This run uses the IHP SG13G2 PDK with a modified .lib file. The gates' delay, capacitance and power values were changed, so the results differ from those of the original IHP SG13G2. The other PDK files (.lef, .gds, wire RC) are unchanged.

===== src/rtl/adc_spi_pkg.sv =====
// Shared types and frame constants for the 3-wire ADC control-port responder.
package adc_spi_pkg;

  typedef enum logic [1:0] {IDLE, INSTR, DATA, DONE} state_e;

  localparam logic [4:0] INSTR_BITS = 5'd8;
  localparam logic [4:0] FRAME_BITS = 5'd16;
  localparam logic       RW_READ    = 1'b1;

endpackage


===== src/rtl/spi_pin_sync.sv =====
// Two-flop synchronizer for one asynchronous pin, plus level/rise/fall taken
// against a third registered copy.
module spi_pin_sync (
  input  logic clk,
  input  logic rst_n,
  input  logic pin,
  output logic level,
  output logic rise,
  output logic fall
);

  logic [2:0] sync_q, sync_d;

  always_comb sync_d = {sync_q[1:0], pin};

  // Reset to 0 so a chip select that is already low at reset release does
  // not look like a fresh falling edge; a new frame needs a real csbn fall.
  always_ff @(posedge clk or negedge rst_n) begin
    if (!rst_n) sync_q <= '0;
    else        sync_q <= sync_d;
  end

  assign level = sync_q[1];
  assign rise  = sync_q[1] & ~sync_q[2];
  assign fall  = ~sync_q[1] & sync_q[2];

endmodule


===== src/rtl/adc_spi_responder.sv =====
// Target side of the csbn/sclk/sdio ADC control port: oversampled on clk_clk,
// decodes 16-bit read/write frames into an 8-bit register file.
module adc_spi_responder
  import adc_spi_pkg::*;
#(
  parameter int          NUM_REGS  = 16,
  parameter logic [7:0]  CHIP_ID   = 8'hA5,
  parameter logic [7:0]  RESET_VAL = 8'h00
) (
  input  logic                  clk_clk,
  input  logic                  reset_reset_n,
  input  logic                  adc_csbn,
  input  logic                  adc_sclk,
  input  logic                  adc_sdio_in,
  output logic                  adc_sdio_out,
  output logic                  adc_sdio_oe,
  output logic                  wr_strobe,
  output logic [6:0]            wr_addr,
  output logic [7:0]            wr_data,
  output logic [NUM_REGS*8-1:0] regs_flat,
  output logic                  frame_err
);

  // Pin order in the synchronizer array: [2]=csbn, [1]=sclk, [0]=sdio.
  logic [2:0] pin_lvl, pin_rise, pin_fall;

  spi_pin_sync u_sync [2:0] (
    .clk   (clk_clk),
    .rst_n (reset_reset_n),
    .pin   ({adc_csbn, adc_sclk, adc_sdio_in}),
    .level (pin_lvl),
    .rise  (pin_rise),
    .fall  (pin_fall)
  );

  logic cs_rise, cs_fall, sck_rise, sck_fall, sdi;
  logic unused_pins;

  // A csbn edge in the same cycle as an sclk edge wins; the sclk edge is dropped.
  assign cs_rise     = pin_rise[2];
  assign cs_fall     = pin_fall[2];
  assign sck_rise    = pin_rise[1] & ~cs_fall & ~pin_lvl[2];
  assign sck_fall    = pin_fall[1] & ~cs_fall & ~pin_lvl[2];
  assign sdi         = pin_lvl[0];
  assign unused_pins = ^{pin_lvl[1], pin_rise[0], pin_fall[0]};

  state_e                      state_q, state_d;
  logic [4:0]                  cnt_q, cnt_d;
  logic [7:0]                  rx_q, rx_d, tx_q, tx_d;
  logic                        rw_q, rw_d;
  logic [6:0]                  addr_q, addr_d;
  logic                        oe_q, oe_d, sdo_q, sdo_d;
  logic                        wr_pend_q, wr_pend_d;
  logic                        wr_strobe_q, wr_strobe_d;
  logic [6:0]                  wr_addr_q, wr_addr_d;
  logic [7:0]                  wr_data_q, wr_data_d;
  logic                        frame_err_q, frame_err_d;
  logic [NUM_REGS-1:0][7:0]    regs_q, regs_d;
  logic [7:0]                  rx_byte, rd_val;

  assign rx_byte = {rx_q[6:0], sdi};

  // Read data for the address completing on this rise; unimplemented reads 0.
  always_comb begin
    rd_val = 8'h00;
    if (rx_byte[6:0] == 7'd0) rd_val = CHIP_ID;
    for (int i = 1; i < NUM_REGS; i++)
      if (rx_byte[6:0] == 7'(i)) rd_val = regs_q[i];
  end

  always_comb begin
    state_d     = state_q;
    cnt_d       = cnt_q;
    rx_d        = rx_q;
    tx_d        = tx_q;
    rw_d        = rw_q;
    addr_d      = addr_q;
    oe_d        = oe_q;
    sdo_d       = sdo_q;
    wr_pend_d   = 1'b0;
    wr_strobe_d = 1'b0;
    wr_addr_d   = wr_addr_q;
    wr_data_d   = wr_data_q;
    frame_err_d = 1'b0;
    regs_d      = regs_q;

    // Register 0 and out-of-range addresses still strobe but never store.
    if (wr_pend_q) begin
      wr_strobe_d = 1'b1;
      wr_addr_d   = addr_q;
      wr_data_d   = rx_q;
      for (int i = 1; i < NUM_REGS; i++)
        if (addr_q == 7'(i)) regs_d[i] = rx_q;
    end

    case (state_q)
      IDLE: begin
        if (cs_fall) begin
          state_d = INSTR;
          cnt_d   = '0;
          rx_d    = '0;
        end
      end
      INSTR: begin
        if (cs_rise) begin
          frame_err_d = (cnt_q != 5'd0);
          state_d     = IDLE;
        end else if (sck_rise) begin
          cnt_d = cnt_q + 5'd1;
          rx_d  = rx_byte;
          if (cnt_q == INSTR_BITS - 5'd1) begin
            rw_d    = rx_byte[7];
            addr_d  = rx_byte[6:0];
            tx_d    = (rx_byte[7] == RW_READ) ? rd_val : 8'h00;
            state_d = DATA;
          end
        end
      end
      DATA: begin
        if (cs_rise) begin
          frame_err_d = (cnt_q != FRAME_BITS);
          state_d     = IDLE;
        end else if (sck_rise && cnt_q != FRAME_BITS) begin
          cnt_d = cnt_q + 5'd1;
          rx_d  = rx_byte;
          if (cnt_q == FRAME_BITS - 5'd1 && rw_q != RW_READ) begin
            wr_pend_d = 1'b1;
            state_d   = DONE;
          end
        end else if (sck_fall && rw_q == RW_READ) begin
          // The fall after the last rise releases the pin and ends the frame.
          if (cnt_q == FRAME_BITS) begin
            oe_d    = 1'b0;
            state_d = DONE;
          end else begin
            oe_d  = 1'b1;
            sdo_d = tx_q[7];
            tx_d  = {tx_q[6:0], 1'b0};
          end
        end
      end
      DONE: begin
        if (cs_rise) state_d = IDLE;
      end
      default: state_d = IDLE;
    endcase

    if (cs_rise) oe_d = 1'b0;
  end

  always_ff @(posedge clk_clk or negedge reset_reset_n) begin
    if (!reset_reset_n) begin
      state_q     <= IDLE;
      cnt_q       <= '0;
      rx_q        <= '0;
      tx_q        <= '0;
      rw_q        <= 1'b0;
      addr_q      <= '0;
      oe_q        <= 1'b0;
      sdo_q       <= 1'b0;
      wr_pend_q   <= 1'b0;
      wr_strobe_q <= 1'b0;
      wr_addr_q   <= '0;
      wr_data_q   <= '0;
      frame_err_q <= 1'b0;
      for (int i = 0; i < NUM_REGS; i++)
        regs_q[i] <= (i == 0) ? CHIP_ID : RESET_VAL;
    end else begin
      state_q     <= state_d;
      cnt_q       <= cnt_d;
      rx_q        <= rx_d;
      tx_q        <= tx_d;
      rw_q        <= rw_d;
      addr_q      <= addr_d;
      oe_q        <= oe_d;
      sdo_q       <= sdo_d;
      wr_pend_q   <= wr_pend_d;
      wr_strobe_q <= wr_strobe_d;
      wr_addr_q   <= wr_addr_d;
      wr_data_q   <= wr_data_d;
      frame_err_q <= frame_err_d;
      regs_q      <= regs_d;
    end
  end

  assign adc_sdio_out = sdo_q;
  assign adc_sdio_oe  = oe_q;
  assign wr_strobe    = wr_strobe_q;
  assign wr_addr      = wr_addr_q;
  assign wr_data      = wr_data_q;
  assign frame_err    = frame_err_q;
  assign regs_flat    = regs_q;

endmodule


===== config.mk =====
export PLATFORM = ihp-sg13g2
export DESIGN_NAME = adc_spi_responder
export DESIGN_NICKNAME = d
export VERILOG_FILES = /design/src/rtl/adc_spi_pkg.sv /design/src/rtl/spi_pin_sync.sv /design/src/rtl/adc_spi_responder.sv
export SDC_FILE = /design/constraint.sdc
export NUM_CORES = 1
export LEC_CHECK = 0
export BUFFER_PORTS_ARGS = -buffer_cell sg13g2_buf_2
export CAP_MARGIN = 20
export CORE_UTILIZATION = 55
export DETAILED_ROUTE_END_ITERATION = 6
export GPL_ROUTABILITY_DRIVEN = 1
export LIB_FILES = /design/modified/sg13g2_stdcell_typ_1p20V_25C.lib
export PLACE_DENSITY_LB_ADDON = 0.05
export SYNTH_ARGS = -nofsm -noshare
export SYNTH_HDL_FRONTEND = slang
export SYNTH_SLANG_ARGS = --single-unit

===== constraint.sdc =====
create_clock -name clk_clk -period 4.97 [get_ports clk_clk]
set_clock_uncertainty 0.2 [all_clocks]
set_input_delay 0.994 -clock clk_clk [delete_from_list [all_inputs] [get_ports clk_clk]]
set_output_delay 0.994 -clock clk_clk [all_outputs]
set_load 0.05 [all_outputs]

===== ihp-sg13g2_excerpts/config.mk =====
# Excerpt of ihp-sg13g2/config.mk
# A value set with ?= is a default, which the design's own settings replace.
export DONT_USE_CELLS += \
sg13g2_lgcp_1 \
sg13g2_sighold \
sg13g2_slgcp_1 \
sg13g2_dfrbp_2
export CORE_MARGIN ?= 17.5
export PLACE_DENSITY ?= 0.65
export MIN_ROUTING_LAYER    ?= Metal2
export MAX_ROUTING_LAYER    ?= Metal5

===== ihp-sg13g2_excerpts/tech.lef =====
# Excerpt of ihp-sg13g2/lef/sg13g2_tech.lef
LAYER Metal1
  TYPE ROUTING ;
  DIRECTION HORIZONTAL ;
  PITCH 0.42 ;
  WIDTH 0.16 ;
END Metal1
LAYER Metal2
  TYPE ROUTING ;
  DIRECTION VERTICAL ;
  PITCH 0.48 ;
  WIDTH 0.20 ;
END Metal2
LAYER Metal3
  TYPE ROUTING ;
  DIRECTION HORIZONTAL ;
  PITCH 0.42 ;
  WIDTH 0.20 ;
END Metal3
LAYER Metal4
  TYPE ROUTING ;
  DIRECTION VERTICAL ;
  PITCH 0.48 ;
  WIDTH 0.20 ;
END Metal4
LAYER Metal5
  TYPE ROUTING ;
  DIRECTION HORIZONTAL ;
  PITCH 0.42 ;
  WIDTH 0.20 ;
END Metal5
# Excerpt of ihp-sg13g2/lef/sg13g2_stdcell.lef
SITE CoreSite
  CLASS CORE ;
  SIZE 0.48 BY 3.78 ;
END CoreSite

===== ihp-sg13g2_excerpts/setRC.tcl =====
# Excerpt of ihp-sg13g2/setRC.tcl
# Resistance in kohm and capacitance in pF, per um of wire. Final timing uses extracted values instead.
set_layer_rc -layer Metal2 -resistance 2.53519E-03 -capacitance 1.69121E-04
set_layer_rc -layer Metal3 -resistance 1.54329E-03 -capacitance 1.82832E-04
set_layer_rc -layer Metal4 -resistance 6.31424E-04 -capacitance 1.66454E-04
set_layer_rc -layer Metal5 -resistance 6.84051E-04 -capacitance 8.57431E-05
set_wire_rc -signal -resistance 2.07259E-03 -capacitance 1.73072E-04
set_wire_rc -clock -resistance 2.48603E-03 -capacitance 1.44812E-04

===== ihp-sg13g2_excerpts/modified/cells.lib =====
/* modified .lib: these are not the original PDK's values */
/* Excerpt of the modified library that the flow read. It holds, for a selection of cell families,
   the type with the most total area after synthesis (run 1). It also covers part of the worst setup
   path after layout (run 1). Some of that path's arcs have their delay table, with only the index
   points near the path's slews and loads. Where several tables fit an arc's edges, the slowest sets
   its delay; tables that set no delay on this path are left out. The other tables are samples, cut
   to their first index points. Everything else is left out. */
/* /design/modified/sg13g2_stdcell_typ_1p20V_25C.lib (modified) */
library (sg13g2_stdcell_typ_1p20V_25C) {
  delay_model : table_lookup;
  capacitive_load_unit (1,pf);
  leakage_power_unit : "1pW";
  time_unit : "1ns";
  voltage_unit : "1V";
  nom_voltage : 1.2;
  power_lut_template (POWER_7x7ds1) {
    variable_1 : input_transition_time;
    variable_2 : total_output_net_capacitance;
  }
  lu_table_template (TIMING_DELAY_7x7ds1) {
    variable_1 : input_net_transition;
    variable_2 : total_output_net_capacitance;
  }
  power_lut_template (passive_POWER_7x1ds1) {
    variable_1 : input_transition_time;
  }
  cell (sg13g2_a22oi_1) {
    area : 10.8486;
    cell_leakage_power : 147.197;
    pin (Y) {
      direction : "output";
      function : "!((A1*A2)+(B1*B2))";
      timing () {
        related_pin : "B2";
        timing_sense : negative_unate;
        timing_type : combinational;
        when : "(A1 * !A2)";
        cell_fall (TIMING_DELAY_7x7ds1) {
          index_1 ("0.0966, 0.174");
          index_2 ("0.001, 0.0234, 0.039");
          values ( \
            "0.0766084, 0.218136, 0.300979", \
            "0.0949489, 0.264355, 0.352444" \
          );
        }
      }
    }
    pin (A1) {
      direction : "input";
      capacitance : 0.00381744;
    }
    pin (A2) {
      direction : "input";
      capacitance : 0.0038077;
    }
    pin (B1) {
      direction : "input";
      capacitance : 0.00373658;
    }
    pin (B2) {
      direction : "input";
      capacitance : 0.00370893;
    }
  }
  cell (sg13g2_and2_1) {
    area : 9.072;
    cell_leakage_power : 222.928;
    pin (X) {
      direction : "output";
      function : "(A*B)";
      timing () {
        related_pin : "A";
        timing_sense : positive_unate;
        timing_type : combinational;
        cell_rise (TIMING_DELAY_7x7ds1) {
          index_1 ("0.0186, 0.0966");
          index_2 ("0.001, 0.0234");
          values ( \
            "0.104087, 0.212079", \
            "0.154625, 0.264145" \
          );
        }
      }
    }
    pin (A) {
      direction : "input";
      capacitance : 0.00223745;
    }
    pin (B) {
      direction : "input";
      capacitance : 0.00223179;
    }
  }
  cell (sg13g2_buf_1) {
    area : 7.2576;
    pin (X) {
      direction : "output";
      function : "A";
      timing () {
        related_pin : "A";
        timing_sense : positive_unate;
        timing_type : combinational;
        cell_rise (TIMING_DELAY_7x7ds1) {
          index_1 ("0.0966, 0.174, 0.3294");
          index_2 ("0.001, 0.0234, 0.039, 0.0648, 0.108");
          values ( \
            "0.157651, 0.283533, 0.366462, 0.502911, 0.731546", \
            "0.197197, 0.32448, 0.407252, 0.54393, 0.772259", \
            "0.252525, 0.385138, 0.467753, 0.603814, 0.831875" \
          );
        }
      }
    }
    pin (A) {
      direction : "input";
      capacitance : 0.00201442;
    }
  }
  cell (sg13g2_buf_8) {
    area : 23.5872;
    cell_leakage_power : 1059.82;
    pin (X) {
      direction : "output";
      function : "A";
    }
    pin (A) {
      direction : "input";
      capacitance : 0.00762354;
    }
  }
  cell (sg13g2_dfrbpq_1) {
    area : 48.9888;
    cell_leakage_power : 959.77;
    pin (Q) {
      direction : "output";
      function : "IQ";
      timing () {
        related_pin : "CLK";
        timing_sense : non_unate;
        timing_type : rising_edge;
        cell_rise (TIMING_DELAY_7x7ds1) {
          index_1 ("0.0186, 0.0966");
          index_2 ("0.0234, 0.039");
          values ( \
            "0.276945, 0.33109", \
            "0.324627, 0.378918" \
          );
        }
      }
    }
    pin (CLK) {
      direction : "input";
      capacitance : 0.00246502;
      internal_power () {
        rise_power (passive_POWER_7x1ds1) {
          index_1 ("0.0186, 0.0966, 0.174");
          values ( \
            "0.0101631, 0.00980766, 0.00983195" \
          );
        }
      }
    }
    pin (D) {
      direction : "input";
      capacitance : 0.00126346;
    }
    pin (RESET_B) {
      direction : "input";
      capacitance : 0.00452713;
    }
    ff (IQ,IQN) {
      clear : "RESET_B'";
      clocked_on : "CLK";
      next_state : "D";
    }
  }
  cell (sg13g2_inv_1) {
    area : 5.4432;
    cell_leakage_power : 94.5048;
    pin (Y) {
      direction : "output";
      function : "!(A)";
      timing () {
        related_pin : "A";
        timing_sense : negative_unate;
        timing_type : combinational;
        cell_rise (TIMING_DELAY_7x7ds1) {
          index_1 ("0.0186, 0.0966");
          index_2 ("0.001, 0.0234, 0.039");
          values ( \
            "0.0368108, 0.151965, 0.229365", \
            "0.0713018, 0.228008, 0.308492" \
          );
        }
      }
    }
    pin (A) {
      direction : "input";
      capacitance : 0.00346961;
    }
  }
  cell (sg13g2_mux2_1) {
    area : 18.144;
    cell_leakage_power : 500.068;
    pin (X) {
      direction : "output";
      function : "(!S*A0)+(S*A1)";
      timing () {
        related_pin : "S";
        timing_sense : negative_unate;
        timing_type : combinational;
        when : "(A0 * !A1)";
        cell_fall (TIMING_DELAY_7x7ds1) {
          index_1 ("0.174, 0.3294, 0.6408");
          index_2 ("0.001, 0.0234, 0.039");
          values ( \
            "0.365273, 0.489799, 0.558591", \
            "0.422948, 0.547652, 0.616255", \
            "0.507308, 0.632058, 0.70084" \
          );
        }
      }
      internal_power () {
        related_pin : "S";
        rise_power (POWER_7x7ds1) {
          index_1 ("0.0186, 0.0966, 0.174");
          index_2 ("0.001, 0.0234, 0.039");
          values ( \
            "0.00753372, 0.00784962, 0.00787244", \
            "0.00745791, 0.00775779, 0.00780626", \
            "0.00743201, 0.00767313, 0.00772425" \
          );
        }
      }
    }
    pin (A0) {
      direction : "input";
      capacitance : 0.00294738;
    }
    pin (A1) {
      direction : "input";
      capacitance : 0.00305769;
    }
    pin (S) {
      direction : "input";
      capacitance : 0.00535333;
    }
  }
  cell (sg13g2_nand2_1) {
    area : 7.2576;
    cell_leakage_power : 109.682;
    pin (Y) {
      direction : "output";
      function : "!(A*B)";
    }
    pin (A) {
      direction : "input";
      capacitance : 0.00303023;
    }
    pin (B) {
      direction : "input";
      capacitance : 0.00312703;
    }
  }
  cell (sg13g2_nand3b_1) {
    area : 12.7008;
    pin (Y) {
      direction : "output";
      function : "!(!A_N*B*C)";
      timing () {
        related_pin : "B";
        timing_sense : negative_unate;
        timing_type : combinational;
        cell_rise (TIMING_DELAY_7x7ds1) {
          index_1 ("0.0186, 0.0966");
          index_2 ("0.001, 0.0234");
          values ( \
            "0.0487246, 0.155719", \
            "0.0952521, 0.22814" \
          );
        }
      }
    }
    pin (A_N) {
      direction : "input";
      capacitance : 0.00233369;
    }
    pin (B) {
      direction : "input";
      capacitance : 0.00312174;
    }
    pin (C) {
      direction : "input";
      capacitance : 0.00313933;
    }
  }
  cell (sg13g2_nor2_1) {
    area : 7.2576;
    cell_leakage_power : 121.068;
    pin (Y) {
      direction : "output";
      function : "!(A+B)";
      timing () {
        related_pin : "A";
        timing_sense : negative_unate;
        timing_type : combinational;
        cell_rise (TIMING_DELAY_7x7ds1) {
          index_1 ("0.0186, 0.0966, 0.174");
          index_2 ("0.001, 0.0234, 0.039");
          values ( \
            "0.0465622, 0.191938, 0.291593", \
            "0.0728278, 0.226484, 0.326474", \
            "0.0870995, 0.256628, 0.357893" \
          );
        }
      }
    }
    pin (A) {
      direction : "input";
      capacitance : 0.00307109;
    }
    pin (B) {
      direction : "input";
      capacitance : 0.00294825;
    }
  }
  cell (sg13g2_o21ai_1) {
    area : 9.072;
    cell_leakage_power : 164.632;
    pin (Y) {
      direction : "output";
      function : "!((A1+A2)*B1)";
      timing () {
        related_pin : "A2";
        timing_sense : negative_unate;
        timing_type : combinational;
        cell_fall (TIMING_DELAY_7x7ds1) {
          index_1 ("0.174, 0.3294, 0.6408");
          index_2 ("0.001, 0.0234, 0.039");
          values ( \
            "0.086562, 0.2273, 0.305612", \
            "0.103847, 0.28084, 0.368582", \
            "0.121791, 0.361596, 0.469308" \
          );
        }
      }
      internal_power () {
        related_pin : "B1";
        rise_power (POWER_7x7ds1) {
          index_1 ("0.0186, 0.0966, 0.174");
          index_2 ("0.001, 0.0234, 0.039");
          values ( \
            "0.00138091, 0.00179967, 0.00179346", \
            "0.00125586, 0.00160722, 0.00163899", \
            "0.00137676, 0.00148926, 0.00160045" \
          );
        }
      }
    }
    pin (A1) {
      direction : "input";
      capacitance : 0.00279839;
    }
    pin (A2) {
      direction : "input";
      capacitance : 0.0027727;
    }
    pin (B1) {
      direction : "input";
      capacitance : 0.00266399;
    }
  }
  cell (sg13g2_or2_1) {
    area : 9.072;
    cell_leakage_power : 117.193;
    pin (X) {
      direction : "output";
      function : "(A+B)";
      timing () {
        related_pin : "A";
        timing_sense : positive_unate;
        timing_type : combinational;
        cell_rise (TIMING_DELAY_7x7ds1) {
          index_1 ("0.0186, 0.0966");
          index_2 ("0.001, 0.0234");
          values ( \
            "0.0941324, 0.204309", \
            "0.156196, 0.267247" \
          );
        }
      }
    }
    pin (A) {
      direction : "input";
      capacitance : 0.00291312;
    }
    pin (B) {
      direction : "input";
      capacitance : 0.0027106;
    }
  }
  cell (sg13g2_tiehi) {
    area : 7.2576;
    cell_leakage_power : 63.292;
    pin (L_HI) {
      direction : "output";
      function : "1";
    }
  }
  cell (sg13g2_xor2_1) {
    area : 14.5152;
    cell_leakage_power : 186.665;
    pin (X) {
      direction : "output";
      function : "(A^B)";
      timing () {
        related_pin : "A";
        timing_sense : non_unate;
        timing_type : combinational;
        cell_rise (TIMING_DELAY_7x7ds1) {
          index_1 ("0.0186, 0.0966, 0.174");
          index_2 ("0.001, 0.0234");
          values ( \
            "0.0927874, 0.301254", \
            "0.137997, 0.353552", \
            "0.165663, 0.397575" \
          );
        }
      }
    }
    pin (A) {
      direction : "input";
      capacitance : 0.00482603;
    }
    pin (B) {
      direction : "input";
      capacitance : 0.00431391;
    }
  }
}

# results with the modified .lib
# Yosys cells after proc, flatten, opt, wreduce, memory -nomap -nowiden
# Cells that the tools add are included.
op_classes:
  bitwise: 17
  reduce_logical: 31
  muxes: 61
  eq_ne: 53
  n_addsub: 1
op_table:
  columns: ["operator", "n"]
  rows:
  - ["8-bit two-way mux", 29]
  - ["7-bit by 4-bit == test with 1-bit output, second input constant", 16]
  - ["7-bit by 3-bit == test with 1-bit output, second input constant", 8]
  - ["2-bit AND reduction", 15]
  - ["7-bit by 2-bit == test with 1-bit output, second input constant", 4]
  - ["5-bit two-way mux", 5]
  - ["8-bit one-hot mux with 3 select lines", 1]
  - ["2-bit != test, second input constant", 11]
  - ["2-bit two-way mux", 10]
  - ["8-bit one-hot mux with 2 select lines", 1]
  - ["5-bit one-hot mux with 3 select lines", 1]
  - ["7-bit by 1-bit == test with 1-bit output, second input constant", 2]
  - ["1-bit two-way mux", 12]
  - ["4-bit != test, second input constant", 3]
  - ["1-bit NOT", 9]
  - ["1-bit AND", 8]
  - ["2-bit one-hot mux with 4 select lines", 1]
  - ["8-bit AND reduction", 1]
  - ["7-bit logical NOT", 1]
  - ["7-bit AND reduction", 1]
  - ["3-bit != test, second input constant", 2]
  - ["6-bit AND reduction", 1]
  - ["2-bit nonzero test", 3]
  - ["5-bit by 1-bit adder with 5-bit output, second input constant", 1]
  - ["14 further kinds", 17]
word_totals:
  input_bits: 5
  out_inout_bits: 147
  register_bits: 179
  wordCells: 194

# Longest topological paths before layout
# Gate-level depths: netlist (run 1).
logic_depth:
  word_depth: 22
  ltp_mapped: 9

# Cells and area by module
# From an unflattened synthesis (run 1), not the netlist that was laid out.
unflattened:
  hier_cells: 762
  area_unflattened_um2: 15651.9
modules_own_cells:
  columns: ["mod", "seq_area_each_um2", "cells_each", "instances", "area_each_um2"]
  rows:
  - ["adc_spi_responder", 8377.1, 747, 1, 15156.6]
  - ["spi_pin_sync", 147.0, 5, 3, 165.1]

# Worst setup path before layout (run 1)
# No wires, ideal clock.
synth_timing:
  path_type: "reg-to-reg"
  startpoint: "reg wr_pend_q"
  endpoint: "reg regs_q, in the netlist regs_flat[123]"
  path_slack_ns: 2.960
  arrival_ns: 1.643
  required_time_ns: 4.603
  period_less_slack_ns: 2.010
  path_stages_with_launch: 7
  n_path_buf: 3
  cell_sequence: "dfrbpq_1 buf_4 and4_1 buf_2 nand3_1 buf_4 mux2_1"
synth_via:
  elab_chain_cells: 1
synth_rtl:
  columns: ["item", "line", "text"]
  rows:
  - ["start: declaration", "adc_spi_responder.sv:53", "logic wr_pend_q, wr_pend_d;"]
  - ["start signal: assignment", "adc_spi_responder.sv:177", "wr_pend_q <= wr_pend_d;"]
  - ["2-bit AND reduction (no source line)", null, null]
  - ["end signal: indexed assignment", "adc_spi_responder.sv:167", "regs_q[i] <= (i == 0) ? CHIP_ID : RESET_VAL;"]
  - ["end signal: assignment", "adc_spi_responder.sv:182", "regs_q <= regs_d;"]
  - ["end: declaration", "adc_spi_responder.sv:58", "logic [NUM_REGS-1:0][7:0] regs_q, regs_d;"]
# No other way between the ends.
# A chain may end at the register's enable or synchronous reset.

# Worst setup path after layout (run 1)
layout_timing:
  startpoint: "reg u_sync[0].sync_q[1]"
  endpoint: "reg tx_q[1]"
layout_via:
  elab_chain_cells: 21
layout_rtl:
  columns: ["item", "line", "text"]
  rows:
  - ["start: declaration", "spi_pin_sync.sv:12", "logic [2:0] sync_q, sync_d;"]
  - ["start signal: assignment", "spi_pin_sync.sv:20", "else sync_q <= sync_d;"]
  - ["7-bit by 1-bit == test with 1-bit output", "adc_spi_responder.sv:68", "if (rx_byte[6:0] == 7'(i)) rd_val = regs_q[i];"]
  - ["8-bit two-way mux (14 in a row)", "adc_spi_responder.sv:68", null]
  - ["8-bit two-way mux (*)", "adc_spi_responder.sv:68", null]
  - ["8-bit two-way mux (*)", "adc_spi_responder.sv:114", "tx_d = (rx_byte[7] == RW_READ) ? rd_val : 8'h00;"]
  - ["8-bit two-way mux (*)", "adc_spi_responder.sv:111", "if (cnt_q == INSTR_BITS - 5'd1) begin"]
  - ["8-bit two-way mux (*)", "adc_spi_responder.sv:108", "end else if (sck_rise) begin"]
  - ["8-bit two-way mux (*)", "adc_spi_responder.sv:105", "if (cs_rise) begin"]
  - ["8-bit one-hot mux with 2 select lines (*)", "adc_spi_responder.sv:96", "case (state_q)"]
  - ["end signal: assignment", "adc_spi_responder.sv:172", "tx_q <= tx_d;"]
  - ["end: declaration", "adc_spi_responder.sv:49", "logic [7:0] rx_q, rx_d, tx_q, tx_d;"]
# Every way passes the cells marked *; elsewhere a longest branch is shown, timed or not. The select of a mux whose other input is x is not followed.

# The excerpt's cells in the synthesized netlist (run 1)
synth_cell_usage:
  columns: ["lib_cell", "n", "area_um2"]
  rows:
  - ["dfrbpq_1", 179, 8769.0]
  - ["mux2_1", 109, 1977.7]
  - ["o21ai_1", 91, 825.6]
  - ["nand2_1", 96, 696.7]
  - ["a22oi_1", 27, 292.9]
  - ["buf_8", 11, 259.5]
  - ["buf_1", 33, 239.5]
  - ["nor2_1", 25, 181.4]
  - ["and2_1", 10, 90.7]
  - ["inv_1", 16, 87.1]
  - ["nand3b_1", 4, 50.8]
  - ["or2_1", 3, 27.2]
  - ["xor2_1", 1, 14.5]
  - ["tiehi", 1, 7.3]
  - ["types not in the excerpt (25)", 187, 2059.3]
  - ["all cells", 793, 15579.2]

# Cell delays on the worst setup path of the routed design (run 1)
# Extracted parasitics: loads include the wires, and delays are computed at the effective capacitance, not at the whole load.
layout_launch:
  path_type: "reg-to-reg"
  launch_clock_arrival_ns: 0.7672
layout_path_arcs:
  columns: ["lib_cell", "arc", "edges", "wire_delay_in_ns", "input_slew_ns", "fanout", "output_load_pF", "arc_delay_ns", "t_out_ns"]
  rows:
  - ["dfrbpq_1", "CLK to Q", "rise to rise", 0.0000, 0.0532, 4, 0.0272, 0.3110, 1.0781]
  - ["buf_1", "A to X", "rise to rise", 0.0005, 0.1449, 7, 0.0312, 0.3498, 1.4285]
  - ["buf_1", "A to X", "rise to rise", 0.0009, 0.2530, 6, 0.0204, 0.3377, 1.7670]
  - ["buf_1", "A to X", "rise to rise", 0.0001, 0.1770, 8, 0.0476, 0.4529, 2.2200]
  - ["mux2_1", "S to X", "rise to fall", 0.0016, 0.3778, 1, 0.0115, 0.4945, 2.7161]
  - ["a21o_1", "A2 to X", "fall to fall", 0.0002, 0.1114, 1, 0.0069, 0.1959, 2.9122]
  - ["a221oi_1", "B1 to Y", "fall to rise", 0.0001, 0.0532, 1, 0.0119, 0.2627, 3.1750]
  - ["o21ai_1", "A2 to Y", "rise to fall", 0.0002, 0.2770, 1, 0.0047, 0.1255, 3.3008]
  - ["nand3b_1", "B to Y", "fall to rise", 0.0000, 0.0882, 1, 0.0055, 0.1166, 3.4174]
  - ["a22oi_1", "B2 to Y", "rise to fall", 0.0000, 0.0980, 1, 0.0021, 0.0837, 3.5011]
layout_capture:
  arrival_ns: 3.5011
  required_time_ns: 5.3690
  path_slack_ns: 1.8679

# results with the modified .lib
==> results.md, run 1 <==
CTS:
- The clock reaches the later pin of the worst-skew pair after ~0.77 ns.
- The number of hold-repair buffers added at the cts stage is 0.
- The post-CTS setup-driven buffer insertion count is 0.
- The clock tree buffer depth is 3.
- The number of sinks handled by clock tree synthesis is about 180.
- The H-tree was split into 5 levels.
- TritonCTS built the clock tree.
- The number of gates resized after CTS is 0.
- In this run the clock root is driven by a buf_8.
- The clock-pin slew on the worst setup and hold paths is approximately 0.050 ns.
- Buffers inserted during clock tree synthesis total 49.

Floorplan:
- The die covers between 40000 and 50000 sq um.
- The horizontal die dimension is 203 um.
- In this run the count of I/O pins placed on the die edge is between 150 and 200.
- During tapcell insertion the tool placed 0 well taps.
- The area of the core region is around 28000 sq um.
- The vertical die dimension is 203 um.
- For this configuration, the core starts out at a cell density of 0.558.
- The floorplan has 44 rows.

Synth:
- For this run, the leading register cell type out of synthesis is dfrbpq_1.
- Counting flops and latches in the post-synthesis netlist gives roughly 180.
- The synthesized netlist contains 39 unique library cells.
- The sequential area share after synthesis is 0.563.
- In the post-synthesis netlist, the biggest area contributors are dfrbpq_1, mux2_1, o21ai_1, nand2_1, a22oi_1.
- The area of the mapped netlist is around 16000 sq um.
- Of all cell types, the one taking the most synthesized area is dfrbpq_1.
- For this run, the number of Yosys warnings is 1.
- The cell count after synthesis is approximately 790.
- A synthesized cell averages 19.6 sq um.
- The share of synthesized area in the top cell type comes to 0.563.

Place:
- At the placement stage, the worst setup path has a slack of approximately 2 ns.
- The final weighted congestion of routability-driven global placement is around 0.56.
- Detailed placement ended at an HPWL of between 20000 and 30000 um.
- Input and output buffers added on the ports amount to between 100 and 150.
- In this run, placement finished with an instance count of between 900 and 1000.
- The placement-stage cell area is 16700 sq um.

Global routing:
- The number of global-route vias before repair is 7256.
- The first global-routing pass estimated 56700 um of wire.
- The overall global routing resource usage is 0.123.
- The initial antenna violation count was 0.
- Entering global routing, the biggest net connects 17 pins.
- The total overflow left after global routing is 0.

STA:
- The maximum clock frequency is approximately 320 MHz.
- Setup repair after global routing left no endpoint under its margin.
- Measured against its own limit, the worst slew margin works out to 0.703.
- The time the worst path needs with I/O delays and setup is roughly 3.1 ns.
- In the finished design, the share of the clock period the worst path needs comes to 0.624.
- For the pin with the worst max-slew slack, the measured transition is about 0.75 ns.
- The count of final hold-check violations was 0.
- Setup violations remaining at the end of the flow were counted as 0.
- The final-layout setup total negative slack is 0 ns.
- The final number of max-transition violations is 0.
- The smallest setup slack after layout is between 1.5 and 2 ns.
- The number of max-fanout violations in the final report is 1.

Layout:
- In the layout the commonest cells are dfrbpq_1, buf_2, mux2_1.
- The multi-input combinational cells in the finished layout cover a total of 5800 sq um.
- The proportion of layout cells with a drive suffix above 1 is 0.217.
- Summing all flip-flop and latch instances after layout gives just under 9000 sq um.
- Compared with the post-synthesis result, the final layout area differs by 17.8%.
- The cell area after layout is between 15000 and 20000 sq um.
- Counting the fill cells in the layout gives 1358.
- The number of nets in the finished design is approximately 1000.
- The finished layout holds 1022 standard cells, fillers aside.
- Leaving out fill and tap cells, the most frequent cell in the layout is dfrbpq_1.
- The number of antenna diodes in the final layout is 0.

Critical path:
- The worst setup path is captured at a flop.
- Broken down by cell family, the worst path's largest delay share belongs to buffers and inverters.
- The highest-delay cell along the critical path is mux2_1.
- The required arrival time at the worst endpoint is 5.37 ns.
- The combined buffer and inverter count along the critical path is 3.
- The cell seen most often among critical-path stages is buf_1.
- The worst setup path category is flop to flop.
- The largest stage delay on the critical path is 0.49 ns.
- The critical path goes through buf_1 -> buf_1 -> buf_1 -> mux2_1 -> a21o_1 -> a221oi_1 -> o21ai_1 -> nand3b_1 -> a22oi_1.
- Along the worst path, the maximum fanout reaches 8.
- Data on the critical path arrives at its endpoint at approximately 3.5 ns.
- The startpoint type of the worst setup path is a flop.

Power:
- The combinational share of power is 0.047.
- Cell internal power was estimated by the tool at around 0.0027 W.
- The total power density per cell area is about 180 nW/um^2.
- The switching power of the nets is around 0.00054 W.
- The share of power burned in the clock network is 0.407.
- IR analysis of the VDD net gives a maximum drop of between 3 and 4 mV.
- The portion of total power attributed to sequential cells is 0.547.
- The leakage power figure is 930 nW.
- Of the total power, the share spent switching nets is 0.165.
- The completed layout was analyzed and its total power is ~0.0033 W.

Run:
- Across the run, the number of max-cap violations was 0.

Route:
- Summed over all layers, the routed wires come to ~38000 um.
- After detailed routing, the number of vias per cell comes to around 6.9.
- The routed via count is just over 7000.
- For this run, design rule violations remaining after detail routing come to 0.
- The number of nets with antenna violations after routing is 0.
- The routed length per instance is around 37 um.
- The detailed-router iteration count before antenna repair is 5.
- The initial detailed-routing violation count is around 530.

Run status:
- The run finished, with violations left.
- The final reports fail on max-fanout violations.

Min path:
- The type of the worst min-delay path is flop to flop.
==> area by class of cell <==
cell class              count  area share
repair buffers            241       0.110
tie cells                   8     0.00316
multi-input cells         515       0.316
inverters                  17     0.00514
clock buffers              62      0.0884
flip-flops and latches    179       0.478
==> logic make-up (layout without fill, tap and decap cells) <==
logic type,Yosys count,count (layout),share of synthesized area
compound gates,160,160,0.102
xor+xnor,1,1,0.000932
simple gates,239,239,0.134
other cells,2,8,0.000932
buf+inv,97,320,0.0643
flops,179,179,0.563
mux,115,115,0.136
==> cell usage after synthesis, types with 8 or more instances <==
cell type    n
mux2_1     109
buf_1       33
nand3_1     31
a22oi_1     27
nand2b_1    15
buf_4       15
a21o_1       8
nand4_1     10
inv_1       16
a21oi_1     24
nor2b_1     16
buf_2       21
and2_1      10
buf_8       11
a221oi_1     9
nor2_1      25
o21ai_1     91
nand2_1     96
dfrbpq_1   179
==> state kept, by name, summed over array words and instances, names as in the netlist, 5 cells and up <==
signal / cells
rx_q: 8
regs_flat: 120
u_sync.sync_q: 8
cnt_q: 5
tx_q: 8
addr_q: 7
wr_addr: 7
wr_data: 8
==> per-stage QoR <==
stage / util / hold slack (ns)
after floorplan: - / 0.0303
after global placement: 0.599 / 0.0331
after detailed placement: 0.599 / 0.0400
after CTS: 0.657 / 0.0577
after global routing: 0.657 / 0.0590
final: 0.657 / 0.0545
==> metal layers <==
layer	vias to the layer above	wire, um	global-route usage
Metal2	3465	19200	0.301
Metal3	242	17300	0.199
Metal4	17	1680	0.00388
Metal5	-	137	0
Metal1	3355	-	-
==> worst paths after layout <==
path	start	slack [ns]	cells past startpoint	endpoint
max in group asynchronous	reset_reset_n	2.76	4	regs_flat[88]
min in group asynchronous	reset_reset_n	0.47	1	tx_q[3]
min	u_sync[1].sync_q[0]	0.05	0	u_sync[1].sync_q[1]
max	u_sync[0].sync_q[1]	1.87	9	tx_q[1]
min reg2reg	u_sync[1].sync_q[0]	0.05	0	u_sync[1].sync_q[1]
max reg2reg	u_sync[0].sync_q[1]	1.87	9	tx_q[1]
==> power by group through the flow <==
stage | sequential, W | clock [W] | combinational [W]
after global placement | 0.00183 | 0 | 0.000145
final | 0.00180 | 0.00134 | 0.000153
after global routing | 0.00179 | 0.00141 | 0.000165
after floorplan | 0.00182 | 0 | 0.000107
after CTS | 0.00179 | 0.00135 | 0.000149
after detailed placement | 0.00183 | 0 | 0.000148
(Power assumes the default switching activity.)
==> run 2, diff against run 1 <==
Settings changed: ABC_AREA set to 1.
Clock period 4.97 ns to 3.2 ns, I/O delays scaled along.
# results with the modified .lib
==> run 2 against run 1 <==
Against the previous run:
- hold slack lost 0.0055 ns
- first-iteration DRC count decreased by 0.37%
- largest cell class unchanged
- die area grew 4.4%
- synthesized cell count grew 36%
- count of clock-buffer cells in the layout is the same
- fmax rose by 11%
- synthesized area is 5.3% higher
- cell count is 34% higher
- the flow still finishes with violations (max-fanout violations)
- final area rose by 7.3%
- highest routed layer unchanged
- non-clock buffer count rose by 64
==> results.md, run 2 <==
Floorplan:
- roughly 150 I/O pins were placed.
- After floorplanning, the core was sized to cover 29300 sq um.
- The die is about 210 um wide.
- The number of well taps is 0.
- In this run the vertical extent of the chip is 208 um.
- The number of cell rows is between 40 and 50.
- The die covers around 43000 sq um.
- The initial cell density of the core is 0.560.

STA:
- The final number of max-transition violations is 0.
- The time the worst path needs with I/O delays and setup is around 2.8 ns.
- The count of final hold-check violations was 0.
- The maximum clock frequency is around 360 MHz.
- The number of max-fanout violations in the final report is 1.
- For the pin with the worst max-slew slack, the measured transition is 0.594 ns.
- The worst hold slack is roughly 0.05 ns.
- The worst pin sits at a relative slew slack of 0.763.
- Setup violations remaining at the end of the flow were counted as 0.
- Summed over all failing endpoints, the final setup total negative slack is 0 ns.
- The final worst-path cycle share is 0.874.
- Setup repair after global routing left no endpoint under its margin.

Power:
- For this design the static power due to leakage is ~900 nW.
- The maximum vdd ir drop is 6.69 mV.
- The total power density per cell area is about 300 nW/um^2.
- Power comes to 0.00592 W.

Synth:
- Summing every instance area after synthesis gives around 16000 sq um.
- For this run, the leading register cell type out of synthesis is dfrbpq_1.
- The main combinational cell family by area after synthesis is simple AND/OR/NAND/NOR gates.
- The library cell with the largest summed area after synthesis is dfrbpq_1.
- The most instantiated library cell after synthesis is dfrbpq_1.
- Of the post-synthesis cell area, the dominant cell type holds 0.535.
- The post-synthesis share of cell area spent on and, or, nand and nor gates is 0.254.
- The compound-cell area share of the yosys netlist was 0.105.
- The sequential area share after synthesis is 0.535.
- The post-synthesis cell type count is 27.
- The mean instance size in the synthesized netlist is ~15 sq um.
- By area the synthesized netlist is led by dfrbpq_1, nand2_1, o21ai_1, nor4_1, nor2_1.
- The commonest cells after synthesis are dfrbpq_1, nand2_1, inv_1.
- The parity-gate share of the synthesized area counting xor and xnor cells is 0.
- The multiplexer fraction of the synthesized cell area is 0.00111.
- Counting every instance in the synthesized netlist gives around 1100.
- For this run, the number of Yosys warnings is 1.
- The count of state elements after synthesis is 179.

Global routing:
- Across every metal layer, demand over resource in global routing totals 0.125.
- Entering global routing, the biggest net connects 17 pins.
- The number of global-route vias before repair is between 8000 and 9000.
- The total overflow reported by the global router is 0.
- The global-route wire length before repair is about 60000 um.
- The initial antenna violation count was 0.

Layout:
- The number of antenna diodes in the final layout is 0.
- The library cells used most frequently in the layout, excluding fill and tap cells, are dfrbpq_1, nand2_1, buf_2.
- The post-synthesis to final-layout area growth is 20.0%.
- The area used by sequential logic in the layout is between 8000 and 9000 sq um.
- The number of flip-flops under the largest register name is 120.
- In the final layout, the multi-input gates occupy ~5900 sq um.
- The proportion of layout cells with a drive suffix above 1 is 0.186.
- The layout has 1501 filler cells.
- The number of nets in the finished design is 1362.
- For this run, the share of the core covered by cells in the final layout is 0.672.
- The library cell used most frequently in the layout, excluding fill and tap cells, is dfrbpq_1.

Route:
- After detailed routing, the number of remaining DRC violations is 0.
- Detailed routing inserted a total of approximately 8400 vias.
- The number of nets with antenna violations after routing is 0.
- After the first detailed-routing iteration, the DRC count stood at around 530.
- Dividing the detail-routed via count by the number of cells gives 6.13.
- After detailed routing, the average wire length per cell comes to between 20 and 30 um.
- The detailed-router iteration count before antenna repair is 5.
- The total wirelength of the detailed-routed design is approximately 40000 um.

Critical path:
- Of all nets on the critical path, the largest fanout is 8.
- The kind of end point of the critical path is a flop.
- The data arrival time at the worst-slack endpoint is between 3 and 4 ns.
- STA classifies the critical path startpoint as a flop.
- The worst setup path is of the flop to flop kind.
- The required arrival time at the worst endpoint is 3.62 ns.

Min path:
- The min-delay analysis places its worst path in the category flop to flop.

Place:
- Input and output buffers added on the ports amount to approximately 140.
- The wire-length estimate of the detail-placed layout is between 30000 and 40000 um.
- Routability-driven placement finished with a final weighted congestion of between 0.5 and 0.6.

Run status:
- The checks that failed: max-fanout violations.
- The flow ran to the end, but the final reports show violations.

CTS:
- The number of buffers inserted during clock tree synthesis is around 50.
- After clock tree synthesis, the clock-pin slew on the worst setup and hold paths is roughly 0.060 ns.
- CTS saw around 180 sinks.
- The number of levels the H-tree was split into is 5.
- The longest clock path from root to sink contains 3 buffers.
- The clock tree from TritonCTS is built.
- The tree is rooted in a buf_8.
- Post-CTS timing repair inserted 0 buffers for setup.
- At the later pin of the worst-skew pair, clock insertion delay measures roughly 0.77 ns.

Run:
- The reported max-cap violation count is 0.
[run 2: cell types whose count changed in the layout (fill, tap and decap cells not counted), moves of 11 or more]
cell	before	now
a21oi_1	24	58
a22oi_1	27	1
buf_1	95	145
inv_1	16	139
mux2_1	109	1
nand2_1	96	177
nand2b_1	15	4
nand3_1	31	4
nor2_1	25	125
nor3_2	1	20
nor4_1	5	99
o21ai_1	91	131
[run 2: final timing paths]
kind                                startpoint             endpoint  slack (ns)  cells after the start
max                                    rx_q[4]              tx_q[6]        0.40                     10
max reg2reg                            rx_q[4]              tx_q[6]        0.40                     10
min reg2reg                u_sync[0].sync_q[0]  u_sync[0].sync_q[1]        0.05                      0
min                        u_sync[0].sync_q[0]  u_sync[0].sync_q[1]        0.05                      0
min in group asynchronous        reset_reset_n  u_sync[1].sync_q[0]        0.39                      2
max in group asynchronous        reset_reset_n           wr_addr[0]        1.56                      3
[run 2: what timing repair did]
action	4_1_cts	5_1_grt
setup endpoints to repair	0	0
gates resized for setup	0	0
hold endpoints to repair	3	0
hold buffers	3	0
[run 2: area by class of cell]
cell class	count	area share
clock buffers	62	0.0824
inverters	143	0.0401
multi-input cells	671	0.300
flip-flops and latches	179	0.445
tie cells	8	0.00295
repair buffers	305	0.129
[run 2: per-layer routing]
layer | global-route usage | part of all wire | vias up | routed length, um
Metal4 | 0.00462 | 0.044 | 5 | 1790
Metal5 | 0 | 0.0020 | - | 80
Metal2 | 0.295 | 0.49 | 3913 | 19700
Metal3 | 0.210 | 0.47 | 248 | 19000
Metal1 | - | - | 4225 | -
[run 2: critical path: stages, from the launching register on]
cell and delay [ns]:
dfrbpq_1 0.38, nor3_2 0.23, nand2_1 0.44, buf_1 0.42
nor3_2 0.17, nand2_1 0.30, nand2_1 0.16, nor2_1 0.08
a21oi_1 0.13, nor2b_1 0.07, nor2b_1 0.05
[run 2: power breakdown]
group	total [W]	switching [W]	internal, W
logic	0.000900	0.000652	0.000248
clock network	0.00209	0.000670	0.00142
registers	0.00293	0.0000533	0.00288
total	0.00592	0.00138	0.00454
[run 2: cell families after synthesis]
group | Yosys count
AOI/OAI and AO/OA | 190
buffers and inverters | 230
DFF | 179
muxes | 1
other | 2
and+or+nand+nor | 480
[run 2: through the flow]
step / instance area (sq um) / setup slack, ns / cells
6_report: 19700 / 0.404 / 1368
5_1_grt: 19700 / 0.191 / 1368
4_1_cts: 19700 / 0.480 / 1368
3_5_place_dp: 18000 / 0.495 / 1303
3_3_place_gp: 18000 / 0.504 / 1303
2_1_floorplan: 16400 / 1.17 / 1088
==> run 3, diff against run 2 <==
Settings changed: CELL_PAD_IN_SITES_DETAIL_PLACEMENT set to 0, CELL_PAD_IN_SITES_GLOBAL_PLACEMENT set to 1, CORE_UTILIZATION 55 to 45, TNS_END_PERCENT set to 100.
# results with the modified .lib
==> run 3 against run 2 <==
Against the previous run:
- sequential share of layout area is 0.19 points lower
- largest cell class unchanged
- largest power group unchanged
- critical path depth shrank 1
- hold slack got worse by 0.0026 ns
- register-to-register slack is essentially flat
- the run still ends with max-fanout violations unresolved
- clock power barely moved
- setup slack improved by 0.012 ns
- total power grew 0.53%
- fmax grew 0.41%
==> results.md, run 3 (same netlist as run 2, synthesis figures left out) <==
Layout:
- The post-synthesis to final-layout area growth is 20.6%.
- The number of antenna diodes in the final layout is 0.
- The finished cells cover 19800 sq um.
- The library cell used most frequently in the layout, excluding fill and tap cells, is dfrbpq_1.
- In the layout the commonest cells are dfrbpq_1, nand2_1, buf_2.
- The proportion of layout cells with a drive suffix above 1 is 0.187.
- The number of nets in the finished design is between 1000 and 1500.
- The number of flip-flops under the largest register name is 120.

Critical path:
- The data arrival time at the worst-slack endpoint is 3.23 ns.
- The worst setup path category is flop to flop.
- Walking the worst path, the cells encountered are inv_4 -> nand2_2 -> buf_1 -> inv_2 -> nand2_1 -> o21ai_1 -> buf_1 -> nand2_1 -> nor2b_1.
- The worst setup path is captured at a flop.
- The startpoint type of the worst setup path is a flop.
- The critical path's top delay family is buffers and inverters.
- Among all stages on the critical path, the largest delay is contributed by buf_1.
- The largest fanout on the critical path is 8.
- The startpoint of the worst register-to-register path is state_q[0].
- In this design, the stage delay of the slowest critical-path cell is 0.52 ns.
- The startpoint of the most critical setup path is state_q[0].
- The critical path contains buffers and inverters numbering 4 combined.
- For the worst setup path, the data required time is about 3.6 ns.

STA:
- Setup total negative slack on the finished layout was measured at 0 ns.
- Based on the critical path, the design can be clocked at up to 359 MHz.
- The final number of max-transition violations was 0.
- The final-report setup violation count is 0.
- The number of max-fanout violations in the final report is 1.
- The final worst-path cycle share is 0.870.
- The count of final hold-check violations was 0.
- The slew at the pin closest to its max-slew limit is 0.587 ns.
- Setup repair after global routing left no endpoint under its margin.
- The time the worst path needs with I/O delays and setup is about 2.8 ns.
- In this run the tightest slew margin relative to its limit is 0.766.

CTS:
- The clock tree synthesis step divided the H-tree into 5 levels.
- The cell chosen for the clock root is buf_8.
- At the later pin of the worst-skew pair, clock insertion delay measures 0.80 ns.
- In this run, post-CTS repair resized a total of 0 instances.
- Clock-pin slew was measured on the worst setup and hold paths at 0.05 ns.
- Counting every sink on the clock net gives 179.
- The longest clock path from root to sink contains 3 buffers.
- TritonCTS built the clock tree.
- The number of buffers inserted during clock tree synthesis is slightly below 50.

Global routing:
- For this run the aggregate overflow at the end of global routing stands at 0.
- The global-route wire length before repair is 63300 um.
- Entering global routing, the biggest net connects 17 pins.
- The number of global-route vias before repair is 8397.
- The initial antenna violation count is 0.
- The overall global routing resource usage is 0.111.

Min path:
- The tightest min-delay check is of the primary input to async pin type.

Route:
- The total wirelength of the detailed-routed design is 43400 um.
- The first routing iteration left 428 violations.
- The total Metal3 wirelength after detailed routing is 20300 um.
- The number of nets with antenna violations after routing is 0.
- The routed layout has approximately 8400 vias.
- The routed length per instance is between 30 and 40 um.
- The Metal2 wire length is between 20000 and 25000 um.
- After detailed routing, the number of remaining DRC violations is 0.
- The Metal4 wire length is ~1800 um.
- The first detailed-routing pass ran for 5 iterations.
- The mean number of vias per cell is about 6.1.

Floorplan:
- Tap insertion was completed with 0 tapcells.
- The top-level port count is about 150.
- In this run the core area contains 50 standard-cell rows.
- The floorplan step defined a core boundary enclosing approximately 36000 sq um.
- The vertical die dimension is 226 um.
- The die covers a little over 50000 sq um.
- The horizontal die dimension is about 230 um.
- The initial cell density of the core is 0.455.

Power:
- For this design the ratio of total power to cell area is around 300 nW/um^2.
- For this design the total switching power over the nets is 0.00140 W.
- Of the total power, registers draw 0.492.
- The switching power as a share of total power is 0.235.
- The leakage power figure is approximately 1300 nW.
- The internal power of the cells totals about 0.0046 W.
- VDD sags by at most just over 5 mV.
- Of the total power, combinational logic draws 0.156.
- Of the total power, the clock network draws 0.352.

Run status:
- The final reports fail on max-fanout violations.
- The flow ran to the end, but the final reports show violations.

Place:
- During placement, the flow inserted port buffers numbering 143.
- At the end of routability-driven placement, the weighted congestion stood at around 0.5.
- Summed over all nets, the half-perimeter wirelength after detailed placement is about 35000 um.
- Once placement finished, the instance area stood at between 15000 and 20000 sq um.

Run:
- Across the run, the number of max-cap violations was 0.
[run 3: worst paths after layout]
kind	endpoint	slack, ns	depth (start not counted)
max	tx_q[6]	0.42	9
min	u_sync[2].sync_q[0]	0.05	1
max reg2reg	tx_q[6]	0.42	9
min reg2reg	u_sync[2].sync_q[1]	0.05	0
max in group asynchronous	regs_flat[96]	1.56	3
min in group clk_clk	u_sync[2].sync_q[1]	0.05	0
[run 3: cell type report]
class | instances | area [sq um]
tie cells | 8 | 58.1
inverters | 143 | 789
flip-flops and latches | 179 | 8770
clock buffers | 62 | 1620
repair buffers | 310 | 2630
fillers | 2108 | 16200
multi-input cells | 671 | 5910
[run 3: what timing repair did]
| action | in CTS | in global routing |
|---|---|---|
| setup buffers | 0 | 0 |
| setup endpoints to repair | 0 | 0 |
| hold buffers | 3 | 0 |
| hold endpoints to repair | 3 | 0 |
[run 3: metrics by stage]
| stage | hold WS (ns) | util | total power (W) | cells | setup WS [ns] |
|---|---|---|---|---|---|
| after floorplan | 0.0303 | - | 0.00365 | 1088 | 1.17 |
| after global placement | 0.0319 | 0.503 | 0.00388 | 1308 | 0.413 |
| after detailed placement | 0.0312 | 0.503 | 0.00389 | 1308 | 0.421 |
| after CTS | 0.0208 | 0.549 | 0.00595 | 1373 | 0.410 |
| after global routing | 0.0362 | 0.549 | 0.00616 | 1373 | 0.212 |
| final | 0.0464 | 0.549 | 0.00595 | 1373 | 0.416 |
[run 3: power by group through the flow]
stage | sequential (W) | clock [W] | combinational (W)
after floorplan | 0.00296 | 0 | 0.000689
after global placement | 0.00297 | 0 | 0.000909
after global routing | 0.00293 | 0.00221 | 0.00102
after detailed placement | 0.00298 | 0 | 0.000914
final | 0.00293 | 0.00209 | 0.000930
after CTS | 0.00293 | 0.00210 | 0.000920
[run 3: metal layers]
metal	global-route usage	part of all wire	vias to the layer above
Metal1	-	-	4235
Metal5	0	0.000023	-
Metal2	0.267	0.49	3964
Metal4	0.00403	0.042	2
Metal3	0.183	0.47	208
